### src/rtl/fcpu_pkg.sv
// Shared AXI response codes, FSM state types and burst-length helper for the serial bridge.
package fcpu_pkg;

    localparam logic [1:0] RESP_OKAY   = 2'b00;
    localparam logic [1:0] RESP_SLVERR = 2'b10;

    typedef enum logic [1:0] {
        W_IDLE,
        W_DATA,
        W_PUSH,
        W_RESP
    } wr_state_t;

    typedef enum logic [1:0] {
        R_IDLE,
        R_WAIT,
        R_DATA
    } rd_state_t;

    // AXI len encodes beats-1; a 9-bit count holds 256 without wrapping.
    function automatic logic [8:0] beats_of(input logic [7:0] len);
        return {1'b0, len} + 9'd1;
    endfunction

endpackage

### src/rtl/axi_serial_bridge.sv
// AXI write bursts are streamed byte-wise to a serial transmitter; AXI reads pull bytes from a receiver.
// Optional `AXI_SERIAL_BRIDGE_STATUS_EN: reads with araddr[2]=1 return {rx_valid, tx_ready} instead of rx data.
module axi_serial_bridge
    import fcpu_pkg::*;
#(
    parameter int ID_W   = 4,
    parameter int ADDR_W = 32
) (
    input  logic              clk,
    input  logic              nrst,
    input  logic [ID_W-1:0]   io_awid,
    input  logic [ADDR_W-1:0] io_awaddr,
    input  logic [7:0]        io_awlen,
    input  logic              io_awvalid,
    output logic              io_awready,
    input  logic [7:0]        io_wdata,
    input  logic              io_wlast,
    input  logic              io_wvalid,
    output logic              io_wready,
    output logic [ID_W-1:0]   io_bid,
    output logic [1:0]        io_bresp,
    output logic              io_bvalid,
    input  logic              io_bready,
    input  logic [ID_W-1:0]   io_arid,
    input  logic [ADDR_W-1:0] io_araddr,
    input  logic [7:0]        io_arlen,
    input  logic              io_arvalid,
    output logic              io_arready,
    output logic [ID_W-1:0]   io_rid,
    output logic [7:0]        io_rdata,
    output logic [1:0]        io_rresp,
    output logic              io_rlast,
    output logic              io_rvalid,
    input  logic              io_rready,
    output logic [7:0]        tx_data,
    output logic              tx_valid,
    input  logic              tx_ready,
    input  logic [7:0]        rx_data,
    input  logic              rx_valid,
    output logic              rx_ready
);

    // ---------------- write path ----------------
    wr_state_t         r_wst, w_wst_nxt;
    logic [8:0]        r_wcnt, w_wcnt_nxt;
    logic [1:0]        r_bresp, w_bresp_nxt;
    logic [ID_W-1:0]   r_bid;
    logic [7:0]        r_tx_data;
    logic              r_wlast;
    logic              r_awready, r_wready, r_tx_valid, r_bvalid;
    logic              w_aw_hs, w_w_hs, w_tx_hs, w_b_hs;

    assign w_aw_hs = r_awready  && io_awvalid;
    assign w_w_hs  = r_wready   && io_wvalid;
    assign w_tx_hs = r_tx_valid && tx_ready;
    assign w_b_hs  = r_bvalid   && io_bready;

    always_comb begin
        w_wst_nxt   = r_wst;
        w_wcnt_nxt  = r_wcnt;
        w_bresp_nxt = r_bresp;
        case (r_wst)
            W_IDLE: if (w_aw_hs) begin
                w_wcnt_nxt = beats_of(io_awlen);
                w_wst_nxt  = W_DATA;
            end
            W_DATA: if (w_w_hs) w_wst_nxt = W_PUSH;
            W_PUSH: if (w_tx_hs) begin
                w_wcnt_nxt = r_wcnt - 9'd1;
                if (w_wcnt_nxt == '0 || r_wlast) begin
                    w_wst_nxt   = W_RESP;
                    // wlast must coincide exactly with the final counted beat
                    w_bresp_nxt = (r_wlast == (r_wcnt == 9'd1)) ? RESP_OKAY : RESP_SLVERR;
                end else begin
                    w_wst_nxt = W_DATA;
                end
            end
            W_RESP: if (w_b_hs) w_wst_nxt = W_IDLE;
            default: w_wst_nxt = W_IDLE;
        endcase
    end

    always_ff @(posedge clk) begin
        if (!nrst) begin
            r_wst      <= W_IDLE;
            r_wcnt     <= '0;
            r_bresp    <= RESP_OKAY;
            r_bid      <= '0;
            r_tx_data  <= '0;
            r_wlast    <= 1'b0;
            r_awready  <= 1'b0;
            r_wready   <= 1'b0;
            r_tx_valid <= 1'b0;
            r_bvalid   <= 1'b0;
        end else begin
            r_wst      <= w_wst_nxt;
            r_wcnt     <= w_wcnt_nxt;
            r_bresp    <= w_bresp_nxt;
            r_awready  <= (w_wst_nxt == W_IDLE);
            r_wready   <= (w_wst_nxt == W_DATA);
            r_tx_valid <= (w_wst_nxt == W_PUSH);
            r_bvalid   <= (w_wst_nxt == W_RESP);
            if (w_aw_hs) r_bid <= io_awid;
            if (w_w_hs) begin
                r_tx_data <= io_wdata;
                r_wlast   <= io_wlast;
            end
        end
    end

    // ---------------- read path ----------------
    rd_state_t         r_rst, w_rst_nxt;
    logic [8:0]        r_rcnt, w_rcnt_nxt;
    logic [ID_W-1:0]   r_rid;
    logic [ADDR_W-1:0] r_raddr;
    logic [7:0]        r_rdata;
    logic              r_arready, r_rx_ready, r_rvalid, r_rlast;
    logic              w_ar_hs, w_rx_hs, w_r_hs;
    logic              w_ar_status, w_rd_status, w_stat_cap;
    logic              w_unused;

    assign w_ar_hs = r_arready  && io_arvalid;
    assign w_rx_hs = r_rx_ready && rx_valid;
    assign w_r_hs  = r_rvalid   && io_rready;

`ifdef AXI_SERIAL_BRIDGE_STATUS_EN
    assign w_ar_status = io_araddr[2];
    assign w_rd_status = r_raddr[2];
`else
    assign w_ar_status = 1'b0;
    assign w_rd_status = 1'b0;
`endif

    // Status beats are resampled at every entry into R_DATA.
    assign w_stat_cap = (w_ar_hs && w_ar_status) || (w_r_hs && w_rd_status && w_rcnt_nxt != '0);
    assign w_unused   = ^{io_awaddr, r_raddr};

    always_comb begin
        w_rst_nxt  = r_rst;
        w_rcnt_nxt = r_rcnt;
        case (r_rst)
            R_IDLE: if (w_ar_hs) begin
                w_rcnt_nxt = beats_of(io_arlen);
                w_rst_nxt  = w_ar_status ? R_DATA : R_WAIT;
            end
            R_WAIT: if (w_rx_hs) w_rst_nxt = R_DATA;
            R_DATA: if (w_r_hs) begin
                w_rcnt_nxt = r_rcnt - 9'd1;
                if (w_rcnt_nxt == '0)  w_rst_nxt = R_IDLE;
                else if (w_rd_status)  w_rst_nxt = R_DATA;
                else                   w_rst_nxt = R_WAIT;
            end
            default: w_rst_nxt = R_IDLE;
        endcase
    end

    always_ff @(posedge clk) begin
        if (!nrst) begin
            r_rst      <= R_IDLE;
            r_rcnt     <= '0;
            r_rid      <= '0;
            r_raddr    <= '0;
            r_rdata    <= '0;
            r_arready  <= 1'b0;
            r_rx_ready <= 1'b0;
            r_rvalid   <= 1'b0;
            r_rlast    <= 1'b0;
        end else begin
            r_rst      <= w_rst_nxt;
            r_rcnt     <= w_rcnt_nxt;
            r_arready  <= (w_rst_nxt == R_IDLE);
            r_rx_ready <= (w_rst_nxt == R_WAIT);
            r_rvalid   <= (w_rst_nxt == R_DATA);
            r_rlast    <= (w_rst_nxt == R_DATA) && (w_rcnt_nxt == 9'd1);
            if (w_ar_hs) begin
                r_rid   <= io_arid;
                r_raddr <= io_araddr;
            end
            if (w_rx_hs)         r_rdata <= rx_data;
            else if (w_stat_cap) r_rdata <= {6'b0, rx_valid, tx_ready};
        end
    end

    assign io_awready = r_awready;
    assign io_wready  = r_wready;
    assign io_bid     = r_bid;
    assign io_bresp   = r_bresp;
    assign io_bvalid  = r_bvalid;
    assign tx_data    = r_tx_data;
    assign tx_valid   = r_tx_valid;
    assign io_arready = r_arready;
    assign io_rid     = r_rid;
    assign io_rdata   = r_rdata;
    assign io_rresp   = RESP_OKAY;
    assign io_rlast   = r_rlast;
    assign io_rvalid  = r_rvalid;
    assign rx_ready   = r_rx_ready;

endmodule
### config.mk
export PLATFORM = ihp-sg13g2
export DESIGN_NAME = axi_serial_bridge
export DESIGN_NICKNAME = d
export VERILOG_FILES = /design/src/rtl/fcpu_pkg.sv /design/src/rtl/axi_serial_bridge.sv
export SDC_FILE = /design/constraint.sdc
export NUM_CORES = 1
export LEC_CHECK = 0
export ABC_AREA = 0
export BUFFER_PORTS_ARGS = -buffer_cell sg13g2_buf_2
export CORE_MARGIN = 30
export CORE_UTILIZATION = 45
export CTS_CLUSTER_SIZE = 7
export DETAILED_ROUTE_END_ITERATION = 6
export GPL_TIMING_DRIVEN = 0
export PLACE_DENSITY = 0.77
export SLEW_MARGIN = 5
export SYNTH_ARGS = -nofsm -noshare
export SYNTH_HDL_FRONTEND = slang
export SYNTH_SLANG_ARGS = --single-unit
### constraint.sdc
create_clock -name clk -period 3.85 [get_ports clk]
set_clock_uncertainty 0.1 [all_clocks]
set_input_delay 0.77 -clock clk [delete_from_list [all_inputs] [get_ports clk]]
set_output_delay 0.77 -clock clk [all_outputs]
set_load 0.01 [all_outputs]
### ihp-sg13g2_excerpts/config.mk
# Some lines of ihp-sg13g2/config.mk
# The design's config.mk overrides what is set with ?=.
export DONT_USE_CELLS += \
sg13g2_lgcp_1 \
sg13g2_sighold \
sg13g2_slgcp_1 \
sg13g2_dfrbp_2
export CORE_MARGIN ?= 17.5
export PLACE_DENSITY ?= 0.65
export MIN_ROUTING_LAYER    ?= Metal2
export MAX_ROUTING_LAYER    ?= Metal5
### ihp-sg13g2_excerpts/tech.lef
# Some lines of ihp-sg13g2/lef/sg13g2_tech.lef
LAYER Metal1
  TYPE ROUTING ;
  DIRECTION HORIZONTAL ;
  PITCH 0.42 ;
  WIDTH 0.16 ;
END Metal1
LAYER Metal2
  TYPE ROUTING ;
  DIRECTION VERTICAL ;
  PITCH 0.48 ;
  WIDTH 0.20 ;
END Metal2
LAYER Metal3
  TYPE ROUTING ;
  DIRECTION HORIZONTAL ;
  PITCH 0.42 ;
  WIDTH 0.20 ;
END Metal3
LAYER Metal4
  TYPE ROUTING ;
  DIRECTION VERTICAL ;
  PITCH 0.48 ;
  WIDTH 0.20 ;
END Metal4
LAYER Metal5
  TYPE ROUTING ;
  DIRECTION HORIZONTAL ;
  PITCH 0.42 ;
  WIDTH 0.20 ;
END Metal5
# Some lines of ihp-sg13g2/lef/sg13g2_stdcell.lef
SITE CoreSite
  CLASS CORE ;
  SIZE 0.48 BY 3.78 ;
END CoreSite
### ihp-sg13g2_excerpts/setRC.tcl
# Some lines of ihp-sg13g2/setRC.tcl
# kohm/um and pF/um, for estimates until the routed wires are extracted.
set_layer_rc -layer Metal2 -resistance 2.53519E-03 -capacitance 1.69121E-04
set_layer_rc -layer Metal3 -resistance 1.54329E-03 -capacitance 1.82832E-04
set_layer_rc -layer Metal4 -resistance 6.31424E-04 -capacitance 1.66454E-04
set_layer_rc -layer Metal5 -resistance 6.84051E-04 -capacitance 8.57431E-05
set_wire_rc -signal -resistance 2.07259E-03 -capacitance 1.73072E-04
set_wire_rc -clock -resistance 2.48603E-03 -capacitance 1.44812E-04
### ihp-sg13g2_excerpts/cells.lib
/* Excerpt of the cell library that the flow read, with its values unchanged. It holds, for a
   selection of cell families, the type with the most instances after synthesis of the first run.
   Some cells of the worst setup path after layout of the first run are included. Some of that
   path's arcs have their delay table, with only the index points near the path's slews and loads.
   Of an arc's conditions, only those that set its delay on the path are kept. Other cells,
   attributes and tables are omitted. */
/* ihp-sg13g2/lib/sg13g2_stdcell_typ_1p20V_25C.lib */
library (sg13g2_stdcell_typ_1p20V_25C) {
  delay_model : table_lookup;
  capacitive_load_unit (1,pf);
  leakage_power_unit : "1pW";
  time_unit : "1ns";
  voltage_unit : "1V";
  input_threshold_pct_fall : 50;
  input_threshold_pct_rise : 50;
  nom_temperature : 25;
  nom_voltage : 1.2;
  output_threshold_pct_fall : 50;
  output_threshold_pct_rise : 50;
  slew_lower_threshold_pct_fall : 20;
  slew_lower_threshold_pct_rise : 20;
  slew_upper_threshold_pct_fall : 80;
  slew_upper_threshold_pct_rise : 80;
  operating_conditions (sg13g2_stdcell_typ_1p20V_25C) {
    process : 1;
    temperature : 25;
    voltage : 1.2;
  }
  lu_table_template (TIMING_DELAY_7x7ds1) {
    variable_1 : input_net_transition;
    variable_2 : total_output_net_capacitance;
  }
  cell (sg13g2_a21oi_1) {
    area : 9.072;
    cell_leakage_power : 114.477;
    pin (Y) {
      direction : "output";
      function : "!((A1*A2)+B1)";
      max_capacitance : 0.3;
    }
    pin (A1) {
      direction : "input";
      capacitance : 0.00301392;
    }
    pin (A2) {
      direction : "input";
      capacitance : 0.00304949;
    }
    pin (B1) {
      direction : "input";
      capacitance : 0.00287829;
    }
  }
  cell (sg13g2_a221oi_1) {
    area : 14.5152;
    pin (Y) {
      direction : "output";
      function : "!((A1*A2)+(B1*B2)+C1)";
      max_capacitance : 0.3;
      timing () {
        related_pin : "A2";
        timing_sense : negative_unate;
        timing_type : combinational;
        when : "(A1 * B1 * !B2 * !C1)";
        cell_rise (TIMING_DELAY_7x7ds1) {
          index_1 ("0.0186, 0.0966");
          index_2 ("0.001, 0.0234");
          values ( \
            "0.118621, 0.318279", \
            "0.148888, 0.349803" \
          );
        }
      }
    }
    pin (A1) {
      direction : "input";
      capacitance : 0.00296655;
    }
    pin (A2) {
      direction : "input";
      capacitance : 0.00300247;
    }
    pin (B1) {
      direction : "input";
      capacitance : 0.00292453;
    }
    pin (B2) {
      direction : "input";
      capacitance : 0.00302059;
    }
    pin (C1) {
      direction : "input";
      capacitance : 0.0028559;
    }
  }
  cell (sg13g2_and4_1) {
    area : 14.5152;
    pin (X) {
      direction : "output";
      function : "(A*B*C*D)";
      max_capacitance : 0.3;
      timing () {
        related_pin : "C";
        timing_sense : positive_unate;
        timing_type : combinational;
        cell_rise (TIMING_DELAY_7x7ds1) {
          index_1 ("0.174, 0.3294");
          index_2 ("0.001, 0.0234, 0.039");
          values ( \
            "0.185561, 0.270213, 0.315775", \
            "0.219531, 0.307341, 0.353256" \
          );
        }
      }
    }
    pin (A) {
      direction : "input";
      capacitance : 0.00236977;
    }
    pin (B) {
      direction : "input";
      capacitance : 0.00249579;
    }
    pin (C) {
      direction : "input";
      capacitance : 0.00249119;
    }
    pin (D) {
      direction : "input";
      capacitance : 0.00249915;
    }
  }
  cell (sg13g2_buf_1) {
    area : 7.2576;
    pin (X) {
      direction : "output";
      function : "A";
      max_capacitance : 0.3;
      timing () {
        related_pin : "A";
        timing_sense : positive_unate;
        timing_type : combinational;
        cell_rise (TIMING_DELAY_7x7ds1) {
          index_1 ("0.0186, 0.0966, 0.174");
          index_2 ("0.001, 0.0234, 0.039, 0.0648");
          values ( \
            "0.0497009, 0.115315, 0.158891, 0.230819", \
            "0.0829743, 0.149228, 0.192875, 0.26469", \
            "0.103788, 0.170779, 0.214343, 0.286279" \
          );
        }
      }
    }
    pin (A) {
      direction : "input";
      capacitance : 0.00226339;
    }
  }
  cell (sg13g2_dfrbpq_1) {
    area : 48.9888;
    cell_leakage_power : 510.516;
    pin (Q) {
      direction : "output";
      function : "IQ";
      max_capacitance : 0.3;
    }
    pin (CLK) {
      direction : "input";
      capacitance : 0.00276968;
    }
    pin (D) {
      direction : "input";
      capacitance : 0.00141962;
    }
    pin (RESET_B) {
      direction : "input";
      capacitance : 0.00508666;
    }
    ff (IQ,IQN) {
      clear : "RESET_B'";
      clocked_on : "CLK";
      next_state : "D";
    }
  }
  cell (sg13g2_nand2_1) {
    area : 7.2576;
    cell_leakage_power : 81.2456;
    pin (Y) {
      direction : "output";
      function : "!(A*B)";
      max_capacitance : 0.3;
    }
    pin (A) {
      direction : "input";
      capacitance : 0.00288593;
    }
    pin (B) {
      direction : "input";
      capacitance : 0.00297812;
    }
  }
  cell (sg13g2_nand3_1) {
    area : 9.072;
    pin (Y) {
      direction : "output";
      function : "!(A*B*C)";
      max_capacitance : 0.3;
      timing () {
        related_pin : "A";
        timing_sense : negative_unate;
        timing_type : combinational;
        cell_fall (TIMING_DELAY_7x7ds1) {
          index_1 ("0.0186, 0.0966, 0.174");
          index_2 ("0.001, 0.0234");
          values ( \
            "0.0439296, 0.180243", \
            "0.0694206, 0.217081", \
            "0.0856332, 0.252329" \
          );
        }
      }
    }
    pin (A) {
      direction : "input";
      capacitance : 0.00287977;
    }
    pin (B) {
      direction : "input";
      capacitance : 0.00300949;
    }
    pin (C) {
      direction : "input";
      capacitance : 0.00297917;
    }
  }
  cell (sg13g2_nor2_1) {
    area : 7.2576;
    cell_leakage_power : 82.9235;
    pin (Y) {
      direction : "output";
      function : "!(A+B)";
      max_capacitance : 0.3;
    }
    pin (A) {
      direction : "input";
      capacitance : 0.00304068;
    }
    pin (B) {
      direction : "input";
      capacitance : 0.00291906;
    }
  }
  cell (sg13g2_nor4_1) {
    area : 10.8864;
    pin (Y) {
      direction : "output";
      function : "!(A+B+C+D)";
      max_capacitance : 0.3;
      timing () {
        related_pin : "B";
        timing_sense : negative_unate;
        timing_type : combinational;
        cell_rise (TIMING_DELAY_7x7ds1) {
          index_1 ("0.0966, 0.174, 0.3294");
          index_2 ("0.001, 0.0234");
          values ( \
            "0.136035, 0.404107", \
            "0.152795, 0.425111", \
            "0.176436, 0.465207" \
          );
        }
      }
    }
    pin (A) {
      direction : "input";
      capacitance : 0.00298675;
    }
    pin (B) {
      direction : "input";
      capacitance : 0.003003;
    }
    pin (C) {
      direction : "input";
      capacitance : 0.00297233;
    }
    pin (D) {
      direction : "input";
      capacitance : 0.00283259;
    }
  }
  cell (sg13g2_o21ai_1) {
    area : 9.072;
    cell_leakage_power : 126.64;
    pin (Y) {
      direction : "output";
      function : "!((A1+A2)*B1)";
      max_capacitance : 0.3;
    }
    pin (A1) {
      direction : "input";
      capacitance : 0.00337155;
    }
    pin (A2) {
      direction : "input";
      capacitance : 0.0033406;
    }
    pin (B1) {
      direction : "input";
      capacitance : 0.00320963;
    }
  }
}
* The excerpt's cells in the synthesized netlist of the first run
Cells by type:
- nand2_1 | count 59, area 428.2 µm²
- dfrbpq_1 | count 54, area 2645.4 µm²
- a21oi_1 | count 35, area 317.5 µm²
- nand3_1 | count 23, area 208.7 µm²
- nor2_1 | count 23, area 166.9 µm²
- o21ai_1 | count 21, area 190.5 µm²
- buf_1 | count 14, area 101.6 µm²
- a221oi_1 | count 6, area 87.1 µm²
- nor4_1 | count 4, area 43.5 µm²
- and4_1 | count 3, area 43.5 µm²
- types not in the excerpt (22) | count 99, area 1059.4 µm²
- total | count 341, area 5292.4 µm²

* Worst setup path after layout of the first run, arc by arc
Loads are pin plus wire capacitance. Wire resistance can move a delay away from a plain table lookup.
Start of the path: path type input port to flip-flop, input arrival 0.7700 ns
Arcs:
- buf_2 | arc A->X, edges rise->rise, wire delay to the input 0.0001 ns, input transition 0.0002 ns, output load 0.0085 pF, cell delay 0.0586 ns
- and2_1 | arc B->X, edges rise->rise, wire delay to the input 0.0001 ns, input transition 0.0278 ns, output load 0.0025 pF, cell delay 0.0792 ns
- buf_1 | arc A->X, edges rise->rise, wire delay to the input 0.0000 ns, input transition 0.0257 ns, output load 0.0062 pF, cell delay 0.0680 ns
- buf_1 | arc A->X, edges rise->rise, wire delay to the input 0.0000 ns, input transition 0.0344 ns, output load 0.0474 pF, cell delay 0.1888 ns
- a21oi_1 | arc A1->Y, edges rise->fall, wire delay to the input 0.0007 ns, input transition 0.1979 ns, output load 0.0065 pF, cell delay 0.1230 ns
- a221oi_1 | arc A2->Y, edges fall->rise, wire delay to the input 0.0001 ns, input transition 0.0846 ns, output load 0.0124 pF, cell delay 0.2461 ns
- and4_1 | arc C->X, edges rise->rise, wire delay to the input 0.0002 ns, input transition 0.2190 ns, output load 0.0067 pF, cell delay 0.2172 ns
- nand3_1 | arc A->Y, edges rise->fall, wire delay to the input 0.0001 ns, input transition 0.0536 ns, output load 0.0096 pF, cell delay 0.1093 ns
- nor4_1 | arc B->Y, edges fall->rise, wire delay to the input 0.0002 ns, input transition 0.1126 ns, output load 0.0040 pF, cell delay 0.1757 ns
At the end point: arrival time 2.0374 ns, required time 3.8337 ns, path slack 1.7963 ns

==> impl_metrics.json, run 1 <==
{
  "status": "complete, no violations",
  "r2r_slack_ns": 2.08,
  "cts_tree": "built",
  "rsz0062_at_grt": "no",
  "finalNetCount": 617,
  "pin_count": 150,
  "h-tree-depth": 3,
  "cp_data_arrival_time_ns": 2.04,
  "criticalPathCategory": "in2reg",
  "std_cell_rows": 28,
  "cts_resized": 0,
  "final_hold_viol_count": 0,
  "antenna_found_initial": 0,
  "holdWs_ns": 0.2014,
  "drv_slew": 0,
  "fin_tns_setup_ns": 0,
  "drv_fanout": 0,
  "p_leak_nw": 319.9,
  "yosys_warnings": 1,
  "ir_worst_vdd_v": 0.001547,
  "initial_utilization_pct": 46.30,
  "syn_inst": 341,
  "routed_wl_um": 12170,
  "vias": 2815,
  "clk-insertion-delay-late_ns": 0.23,
  "seq_area_frac_synth_pct": 49.99,
  "die_h_um": 168.5,
  "setup_viol": 0,
  "synth_top_cell_area_share_pct": 49.99,
  "synthTopCellsByArea": "dfrbpq_1 50%, nand2_1 8.1%, a21oi_1 6.0%",
  "drive_gt1_share_pct": 19.09,
  "wire_per_inst_um": 24.19,
  "track_usage_pct": 5.826,
  "port_buffers": 82,
  "seq_area_sq_um": 2645,
  "max_freq_mhz": 486.9,
  "cts-buffers-inserted": 9,
  "grt_pass1_vias": 2902,
  "place.gp.congestion": 0.5718,
  "syn_to_final_growth_pct": 26.19,
  "fin_crit_ns": 2.054,
  "fillers": 652,
  "firstDrtPassIters": 4,
  "cts_hold_buf": 0,
  "grt_max_degree": 9,
  "synth_flop_cell": "dfrbpq_1",
  "dieWidth_um": 168.5,
  "clockBufferDepth": 2,
  "maxCapViolations": 0,
  "critPathMaxFanout": 8,
  "syn_area_sq_um": 5293,
  "cts.sinks": 54,
  "synthTopCellsByCount": "59 x nand2_1, 54 x dfrbpq_1, 35 x a21oi_1, 23 x nand3_1, 23 x nor2_1",
  "drtIter0Drc": 201,
  "cp-end-kind": "flop",
  "yosys.cell_types.count": 32,
  "period_share_pct": 53.34,
  "drc": 0,
  "clk_pin_slew_ns": 0.05,
  "antennaDiodeCount": 0,
  "setup_slack_ns": 1.796,
  "clockRootBuffer": "buf_4",
  "design.core.area_sq_um": 11430,
  "start_kind": "primary input",
  "yosysTopAreaCell": "dfrbpq_1",
  "p_per_area_nw_per_um2": 171.7,
  "multi_input_comb_area_sq_um": 2422,
  "yosysMostFrequentCell": "nand2_1",
  "maxSlewHeadroom_pct": 86.64,
  "final_antenna_net_count": 0,
  "grt_pass1_wl_um": 18810,
  "ys_seq_elements": 54,
  "tightest_slew_ns": 0.3350,
  "overflow": 0,
  "detailedPlace.worstSlack_ns": 1.571,
  "viasPerCell": 5.596,
  "stdcell_count": 503,
  "place_inst": 492,
  "dieArea_sq_um": 28380,
  "syn_avg_cell_area_sq_um": 15.52,
  "cts_setup_buffers": 0,
  "dp_hpwl_um": 10010,
  "hold_path.class": "reg2reg",
  "total_power_mw": 1.147,
  "cp.required_ns": 3.83,
  "num_tap_cells": 0
}
worst paths after layout:
path	startpoint	to	depth (start not counted)
hold reg to reg	io_rid[3]$_SDFFE_PN0P_	io_rid[3]$_SDFFE_PN0P_	2
setup reg to reg	r_rst[1]$_SDFF_PN0_	io_rlast$_SDFF_PN0_	8
setup / recovery	io_arvalid	io_rlast$_SDFF_PN0_	9
hold / removal	io_rid[3]$_SDFFE_PN0P_	io_rid[3]$_SDFFE_PN0P_	2
logic make-up (layout without fill, tap and decap cells):
logic type      after synthesis  after routing  synth area share, %
simple gates                169            169                28.18
flops                        54             54                49.99
buf+inv                      29            136                3.977
compound gates               73             73                13.67
other cells                   2             57               0.2743
mux                           1              1               0.3428
xor+xnor                     13             13                3.565
layout make-up:
class	count	area share, %
Buffer	16	2.092
Clock buffer	9	1.956
Tie cell	57	6.194
Clock inverter	2	0.1630
Timing Repair Buffer	96	12.66
Multi-Input combinational cell	256	36.27
Sequential cell	54	39.61
Inverter	13	1.059
per-layer routing:
metal | up-vias | track usage [%] | routed length, um
Metal1 | 1489 | - | -
Metal2 | 1257 | 13.81 | 5984
Metal3 | 67 | 9.902 | 5952
Metal4 | 2 | 0 | 229
Metal5 | - | 0 | 1
power breakdown:
group	internal, mW	total (mW)	switching (mW)
clock network	0.0878	0.203	0.115
registers	0.790	0.804	0.0138
logic	0.0603	0.140	0.0793
total	0.938	1.15	0.208
placed cells by master, fill, tap and decap left out:
master	count
buf_2	82
nand2_1	59
dfrbpq_1	54
tiehi	54
a21oi_1	35
buf_1	28
nor2_1	23
nand3_1	23
o21ai_1	21
inv_1	15
and2_1	10
buf_4	10
xnor2_1	9
nor2b_1	9
nor3_1	8
nand3b_1	7
a22oi_1	6
a221oi_1	6
nand2b_1	5
nand4_1	5
or2_1	5
a21o_1	5
nor4_1	4
xor2_1	4
and4_1	3
tielo	3
or4_2	2
and3_1	2
or4_1	2
buf_8	1
nor4_2	1
or3_1	1
mux2_1	1
stage by stage:
stage                     util, %  instance area (sq um)
after floorplan                 -                   5692
after global placement      56.30                   6436
after detailed placement    57.19                   6537
after CTS                   58.43                   6679
after global routing        58.43                   6679
final                       58.43                   6679
sequential cells by signal (all words and copies together) (netlist names), 2 cells and up:
signal / count
r_wcnt: 9
tx_data: 8
r_wst: 2
io_rdata: 8
io_bid: 4
io_rid: 4
r_rcnt: 9
critical path, cell delays in order:
cell and delay, ns:
buf_2 0.06, and2_1 0.08, buf_1 0.07, buf_1 0.19
a21oi_1 0.12, a221oi_1 0.25, and4_1 0.22, nand3_1 0.11
nor4_1 0.18
Note: power is estimated with default switching activity, not from simulation.
==> run 2: changes to the inputs <==
CORE_UTILIZATION = 44   (was 45)
PLACE_DENSITY = 0.78   (was 0.77)
clock period = 1.7 ns   (was 3.85 ns; I/O delays follow)
==> run 2 against run 1 <==
Critical path depth down 1. Total power up 130%. Flip-flop and latch count unchanged. First-iteration DRC count down 18%. Design area up 0.11%. Global-route usage down 0.13 points. Largest power group unchanged. Wire length up 1.1%. Hold slack worse by 0.023 ns. Combinational power up 130%. Clock-buffer cell count unchanged. Sequential power up 130%. Register-to-register slack worse by 2.0 ns.
==> impl_metrics.json, run 2 (synthesized netlist as in run 1, its figures left out) <==
{
  "grt_max_degree": 9,
  "status": "complete, no violations",
  "pin_count": 150,
  "p_leak_nw": 328.8,
  "clockRootBuffer": "buf_4",
  "setup_slack_ns": 0.07027,
  "routed_wl_um": 12310,
  "port_buffers": 82,
  "h-tree-depth": 3,
  "final_antenna_net_count": 0,
  "die_h_um": 169.7,
  "final_cell_mix": "82 x buf_2, 59 x nand2_1, 54 x dfrbpq_1, 54 x tiehi, 35 x a21oi_1",
  "clk_pin_slew_ns": 0.05,
  "top_layer_used": "Metal5",
  "overflow": 0,
  "fin_tns_setup_ns": 0,
  "drtIter0Drc": 164,
  "antennaDiodeCount": 0,
  "cts.sinks": 54,
  "drv_slew": 0,
  "firstDrtPassIters": 4,
  "track_usage_pct": 5.700,
  "detailedPlace.worstSlack_ns": -0.08901,
  "drc": 0,
  "clk-insertion-delay-late_ns": 0.23,
  "hold_path.class": "in2reg",
  "cp-end-kind": "flop",
  "cts_hold_buf": 0,
  "std_cell_rows": 28,
  "cts_tree": "built",
  "clockBufferDepth": 2,
  "cpMaxStageDelayCell": "dfrbpq_1",
  "p_per_area_nw_per_um2": 388.2,
  "drive_gt1_share_pct": 19.48,
  "rsz0062_at_grt": "no",
  "finalNetCount": 617,
  "path_cells": "buf_4 > buf_1 > or2_1 > nor2_2 > a221oi_1 > and4_1 > nand3_1 > nor4_1",
  "fin_crit_ns": 1.630,
  "final_core_util_pct": 57.98,
  "wl_metal2_um": 5773,
  "period_share_pct": 95.87,
  "setup_viol": 0,
  "cp.required_ns": 1.69,
  "maxSlewHeadroom_pct": 86.97,
  "vias": 2800,
  "total_power_mw": 2.596,
  "max_stage_delay_ns": 0.21,
  "final_hold_viol_count": 0,
  "holdWs_ns": 0.1786,
  "place.gp.congestion": 0.5807,
  "critPathMaxFanout": 8,
  "start_kind": "flop",
  "criticalPathCategory": "reg2reg",
  "maxCapViolations": 0,
  "initial_utilization_pct": 45.89,
  "num_tap_cells": 0,
  "max_freq_mhz": 613.6,
  "final_common_cell": "buf_2",
  "design.core.area_sq_um": 11530,
  "dp_hpwl_um": 10320,
  "routed-wl-metal3_um": 5996,
  "reg_top3": "r_rcnt (9), r_wcnt (9)",
  "drv_fanout": 0,
  "ir_worst_vdd_v": 0.006722,
  "cp_data_arrival_time_ns": 1.62,
  "cts-buffers-inserted": 9,
  "dieWidth_um": 169.7,
  "grt_pass1_wl_um": 18340,
  "viasPerCell": 5.567,
  "wl_metal4_um": 516,
  "syn_to_final_growth_pct": 26.33,
  "grt_pass1_vias": 2772,
  "dieArea_sq_um": 28790,
  "tightest_slew_ns": 0.3268,
  "antenna_found_initial": 0,
  "wire_per_inst_um": 24.46
}
-- run 2: metal layers --
layer | GRT usage (%) | vias to the layer above
Metal1 | - | 1489
Metal2 | 12.84 | 1210
Metal3 | 10.11 | 99
Metal4 | 0.07802 | 2
Metal5 | 0 | -
-- run 2: through the flow --
| step | instances | area, sq um |
|---|---|---|
| after floorplan | 396 | 5692 |
| after global placement | 478 | 6436 |
| after detailed placement | 492 | 6537 |
| after CTS | 503 | 6679 |
| after global routing | 503 | 6686 |
| final | 503 | 6686 |
-- run 2: worst max-delay path, delay by kind of cell, from the launching register on --
kind | cells | cell delay, ns
buffers and inverters | 2 | 0.26
AND/OR/NAND/NOR | 5 | 0.72
AO/OA/AOI/OAI | 1 | 0.20
flip-flops | 1 | 0.21
-- run 2: layout make-up --
| cell class | count | area, sq um |
|---|---|---|
| flip-flops and latches | 54 | 2645 |
| multi-input cells | 256 | 2429 |
| fillers | 657 | 4846 |
| clock inverters | 2 | 10.89 |
| inverters | 13 | 70.76 |
| plain buffers | 16 | 139.7 |
| clock buffers | 9 | 130.6 |
| repair buffers | 96 | 845.5 |
| tie cells | 57 | 413.7 |
-- run 2: power by group --
part / switching [mW] / internal, mW / total (mW)
Combinational: 0.179 / 0.137 / 0.317
Clock: 0.258 / 0.199 / 0.458
Sequential: 0.0315 / 1.79 / 1.82
Total: 0.469 / 2.13 / 2.60
-- run 2: final timing paths --
check                               from                       end  slack, ns  cells past startpoint
setup / recovery     r_rst[1]$_SDFF_PN0_       io_rlast$_SDFF_PN0_       0.07                      8
hold / removal                rx_data[1]  io_rdata[1]$_SDFFE_PN0P_       0.18                      3
setup reg to reg     r_rst[1]$_SDFF_PN0_       io_rlast$_SDFF_PN0_       0.07                      8
hold reg to reg   io_bid[1]$_SDFFE_PN0P_    io_bid[1]$_SDFFE_PN0P_       0.20                      2
-- run 2: repair_timing --
item	CTS	global route
setup buffers	0	0
resized for setup	0	2
endpoints found under the setup margin	0	1
==> run 3: changes to the inputs <==
clock period = 1.31 ns   (was 1.7 ns; I/O delays follow)
==> run 3 against run 2 <==
The flow now finishes with violations (negative setup slack). Design area rose by 5.4%. Global-route usage up 0.43 points. Largest power group unchanged. Die area unchanged. Critical path depth grew 1. Wire length is 7.9% higher.
==> impl_metrics.json, run 3 (synthesized netlist as in run 1, its figures left out) <==
{
  "fillers": 641,
  "cpMaxStageDelayCell": "a221oi_1",
  "port_buffers": 82,
  "pin_count": 150,
  "dp_hpwl_um": 10550,
  "fin_crit_ns": 1.490,
  "rr_startpoint": "r_rst[1]$_SDFF_PN0_",
  "min_to": "io_rdata[6]$_SDFFE_PN0P_",
  "antenna_found_initial": 0,
  "cts-buffers-inserted": 9,
  "holdWs_ns": 0.09609,
  "reg_top3": "r_rcnt (9), r_wcnt (9)",
  "die_h_um": 169.7,
  "hold_path.class": "in2reg",
  "design.core.area_sq_um": 11530,
  "final_common_cell": "buf_2",
  "rsz0062_at_grt": "yes",
  "num_tap_cells": 0,
  "syn_to_final_growth_pct": 33.15,
  "p_per_area_nw_per_um2": 489.0,
  "maxCapViolations": 0,
  "hold_depth": 3,
  "status": "complete, but fails checks",
  "drv_fanout": 0,
  "path_cells": "buf_8 > buf_16 > or2_1 > o21ai_1 > buf_1 > o21ai_1 > a221oi_1 > nand2_1 > nor4_2",
  "cp_data_arrival_time_ns": 1.48,
  "drv_slew": 0,
  "dieArea_sq_um": 28790,
  "seq_area_sq_um": 2658,
  "crit_path_frequent_cell": "o21ai_1",
  "fin_area_sq_um": 7047,
  "cts_tree": "built",
  "viasPerCell": 5.580,
  "grt_pass1_vias": 2967,
  "drc": 0,
  "antennaDiodeCount": 0,
  "drtIter0Drc": 208,
  "routed_wl_um": 13270,
  "criticalPathCategory": "reg2reg",
  "clockRootBuffer": "buf_4",
  "final_antenna_net_count": 0,
  "period_share_pct": 113.7,
  "overflow": 0,
  "critPathMaxFanout": 4,
  "clk-insertion-delay-late_ns": 0.23,
  "vias": 2935,
  "final_hold_viol_count": 0,
  "track_usage_pct": 6.132,
  "finalNetCount": 640,
  "placed_area_sq_um": 6541,
  "tightest_slew_ns": 0.2725,
  "final_core_util_pct": 61.11,
  "violations": "negative setup slack",
  "worstHoldStart": "rx_data[6]",
  "std_cell_rows": 28,
  "clk_pin_slew_ns": 0.05,
  "rr_endpoint": "io_rlast$_SDFF_PN0_",
  "setup_slack_ns": -0.1798,
  "cp.required_ns": 1.30,
  "firstDrtPassIters": 4,
  "initial_utilization_pct": 45.89,
  "cp-end-kind": "flop",
  "max_freq_mhz": 671.2,
  "setup_viol": 7,
  "multi_input_comb_area_sq_um": 2500,
  "grt_pass1_wl_um": 19740,
  "fin_tns_setup_ns": -0.5064,
  "h-tree-depth": 3,
  "place.gp.congestion": 0.5828,
  "crit_buf_inv": 3,
  "rr_worst_depth": 9,
  "cts.sinks": 54,
  "r2r_slack_ns": -0.18,
  "start_kind": "flop",
  "maxSlewHeadroom_pct": 89.13,
  "ir_worst_vdd_v": 0.006723,
  "grt_max_degree": 9,
  "cpLargestDelayFamily": "compound AO/OA/AOI/OAI gates",
  "wire_per_inst_um": 25.23,
  "p_leak_nw": 311.3,
  "drive_gt1_share_pct": 24.71,
  "max_stage_delay_ns": 0.22,
  "clockBufferDepth": 2,
  "final_cell_mix": "90 x buf_2, 55 x nand2_1, 54 x tiehi, 47 x dfrbpq_1, 39 x buf_1",
  "dieWidth_um": 169.7
}
[run 3: cell count changes in the layout (fill, tap and decap cells not counted), moves of 7 or more]
cell | before | now
buf_1 | 28 | 39
buf_2 | 82 | 90
dfrbpq_1 | 54 | 47
dfrbpq_2 | 0 | 7
[run 3: worst max-delay path by stage]
| stage | startpoint | end | slack (ns) | cells after the start |
|---|---|---|---|---|
| floorplan | r_wcnt[2]$_SDFFE_PN0P_ | tx_valid$_SDFF_PN0_ | 0.0006 | 6 |
| global placement | io_arvalid | io_rlast$_SDFF_PN0_ | -0.30 | 7 |
| detailed placement | io_arvalid | io_rlast$_SDFF_PN0_ | -0.40 | 9 |
| CTS | r_rst[1]$_SDFF_PN0_ | io_rlast$_SDFF_PN0_ | -0.14 | 9 |
| global route | r_rst[1]$_SDFF_PN0_ | io_rlast$_SDFF_PN0_ | -0.27 | 8 |
| finish | r_rst[1]$_SDFF_PN0_ | io_rlast$_SDFF_PN0_ | -0.18 | 9 |
[run 3: what timing repair did]
action	in CTS	in global routing
pin swaps	17	12
gates resized for setup	24	11
cloned	0	0
hold buffers	0	0
setup buffers	18	6
endpoints found under the setup margin	21	18
[run 3: report_power, final]
group          switching (mW)  internal [mW]  total (mW)
Clock                   0.344          0.258       0.603
Sequential             0.0443           2.33        2.37
Combinational           0.258          0.213       0.472
[run 3: tightest hold or removal path, stage by stage]
cell	delay (ns)
buf_2	0.06
nand3_1	0.03
a21oi_1	0.05
[run 3: routing by layer]
layer / GRT usage (%) / up-vias / wire (um)
Metal5: 0 / - / 0
Metal4: 0.1092 / 0 / 395
Metal3: 10.04 / 85 / 6137
Metal2: 14.87 / 1315 / 6739
Metal1: - / 1535 / -
[run 3: stage by stage]
step                instances  worst slack [ns]  power (mW)
floorplan                 396         0.0005843       2.629
global placement          478           -0.3024       2.776
detailed placement        492           -0.4029       2.801
CTS                       520           -0.1429       3.434
global route              526           -0.2693       3.570
finish                    526           -0.1798       3.446
[run 3: layout make-up]
class                           count  area share [%]
Buffer                             16           2.163
Clock buffer                        9           1.854
Clock inverter                      2          0.1545
Inverter                           13           1.004
Multi-Input combinational cell    256           35.48
Sequential cell                    54           37.72
Tie cell                           57           5.870
Timing Repair Buffer              119           15.76
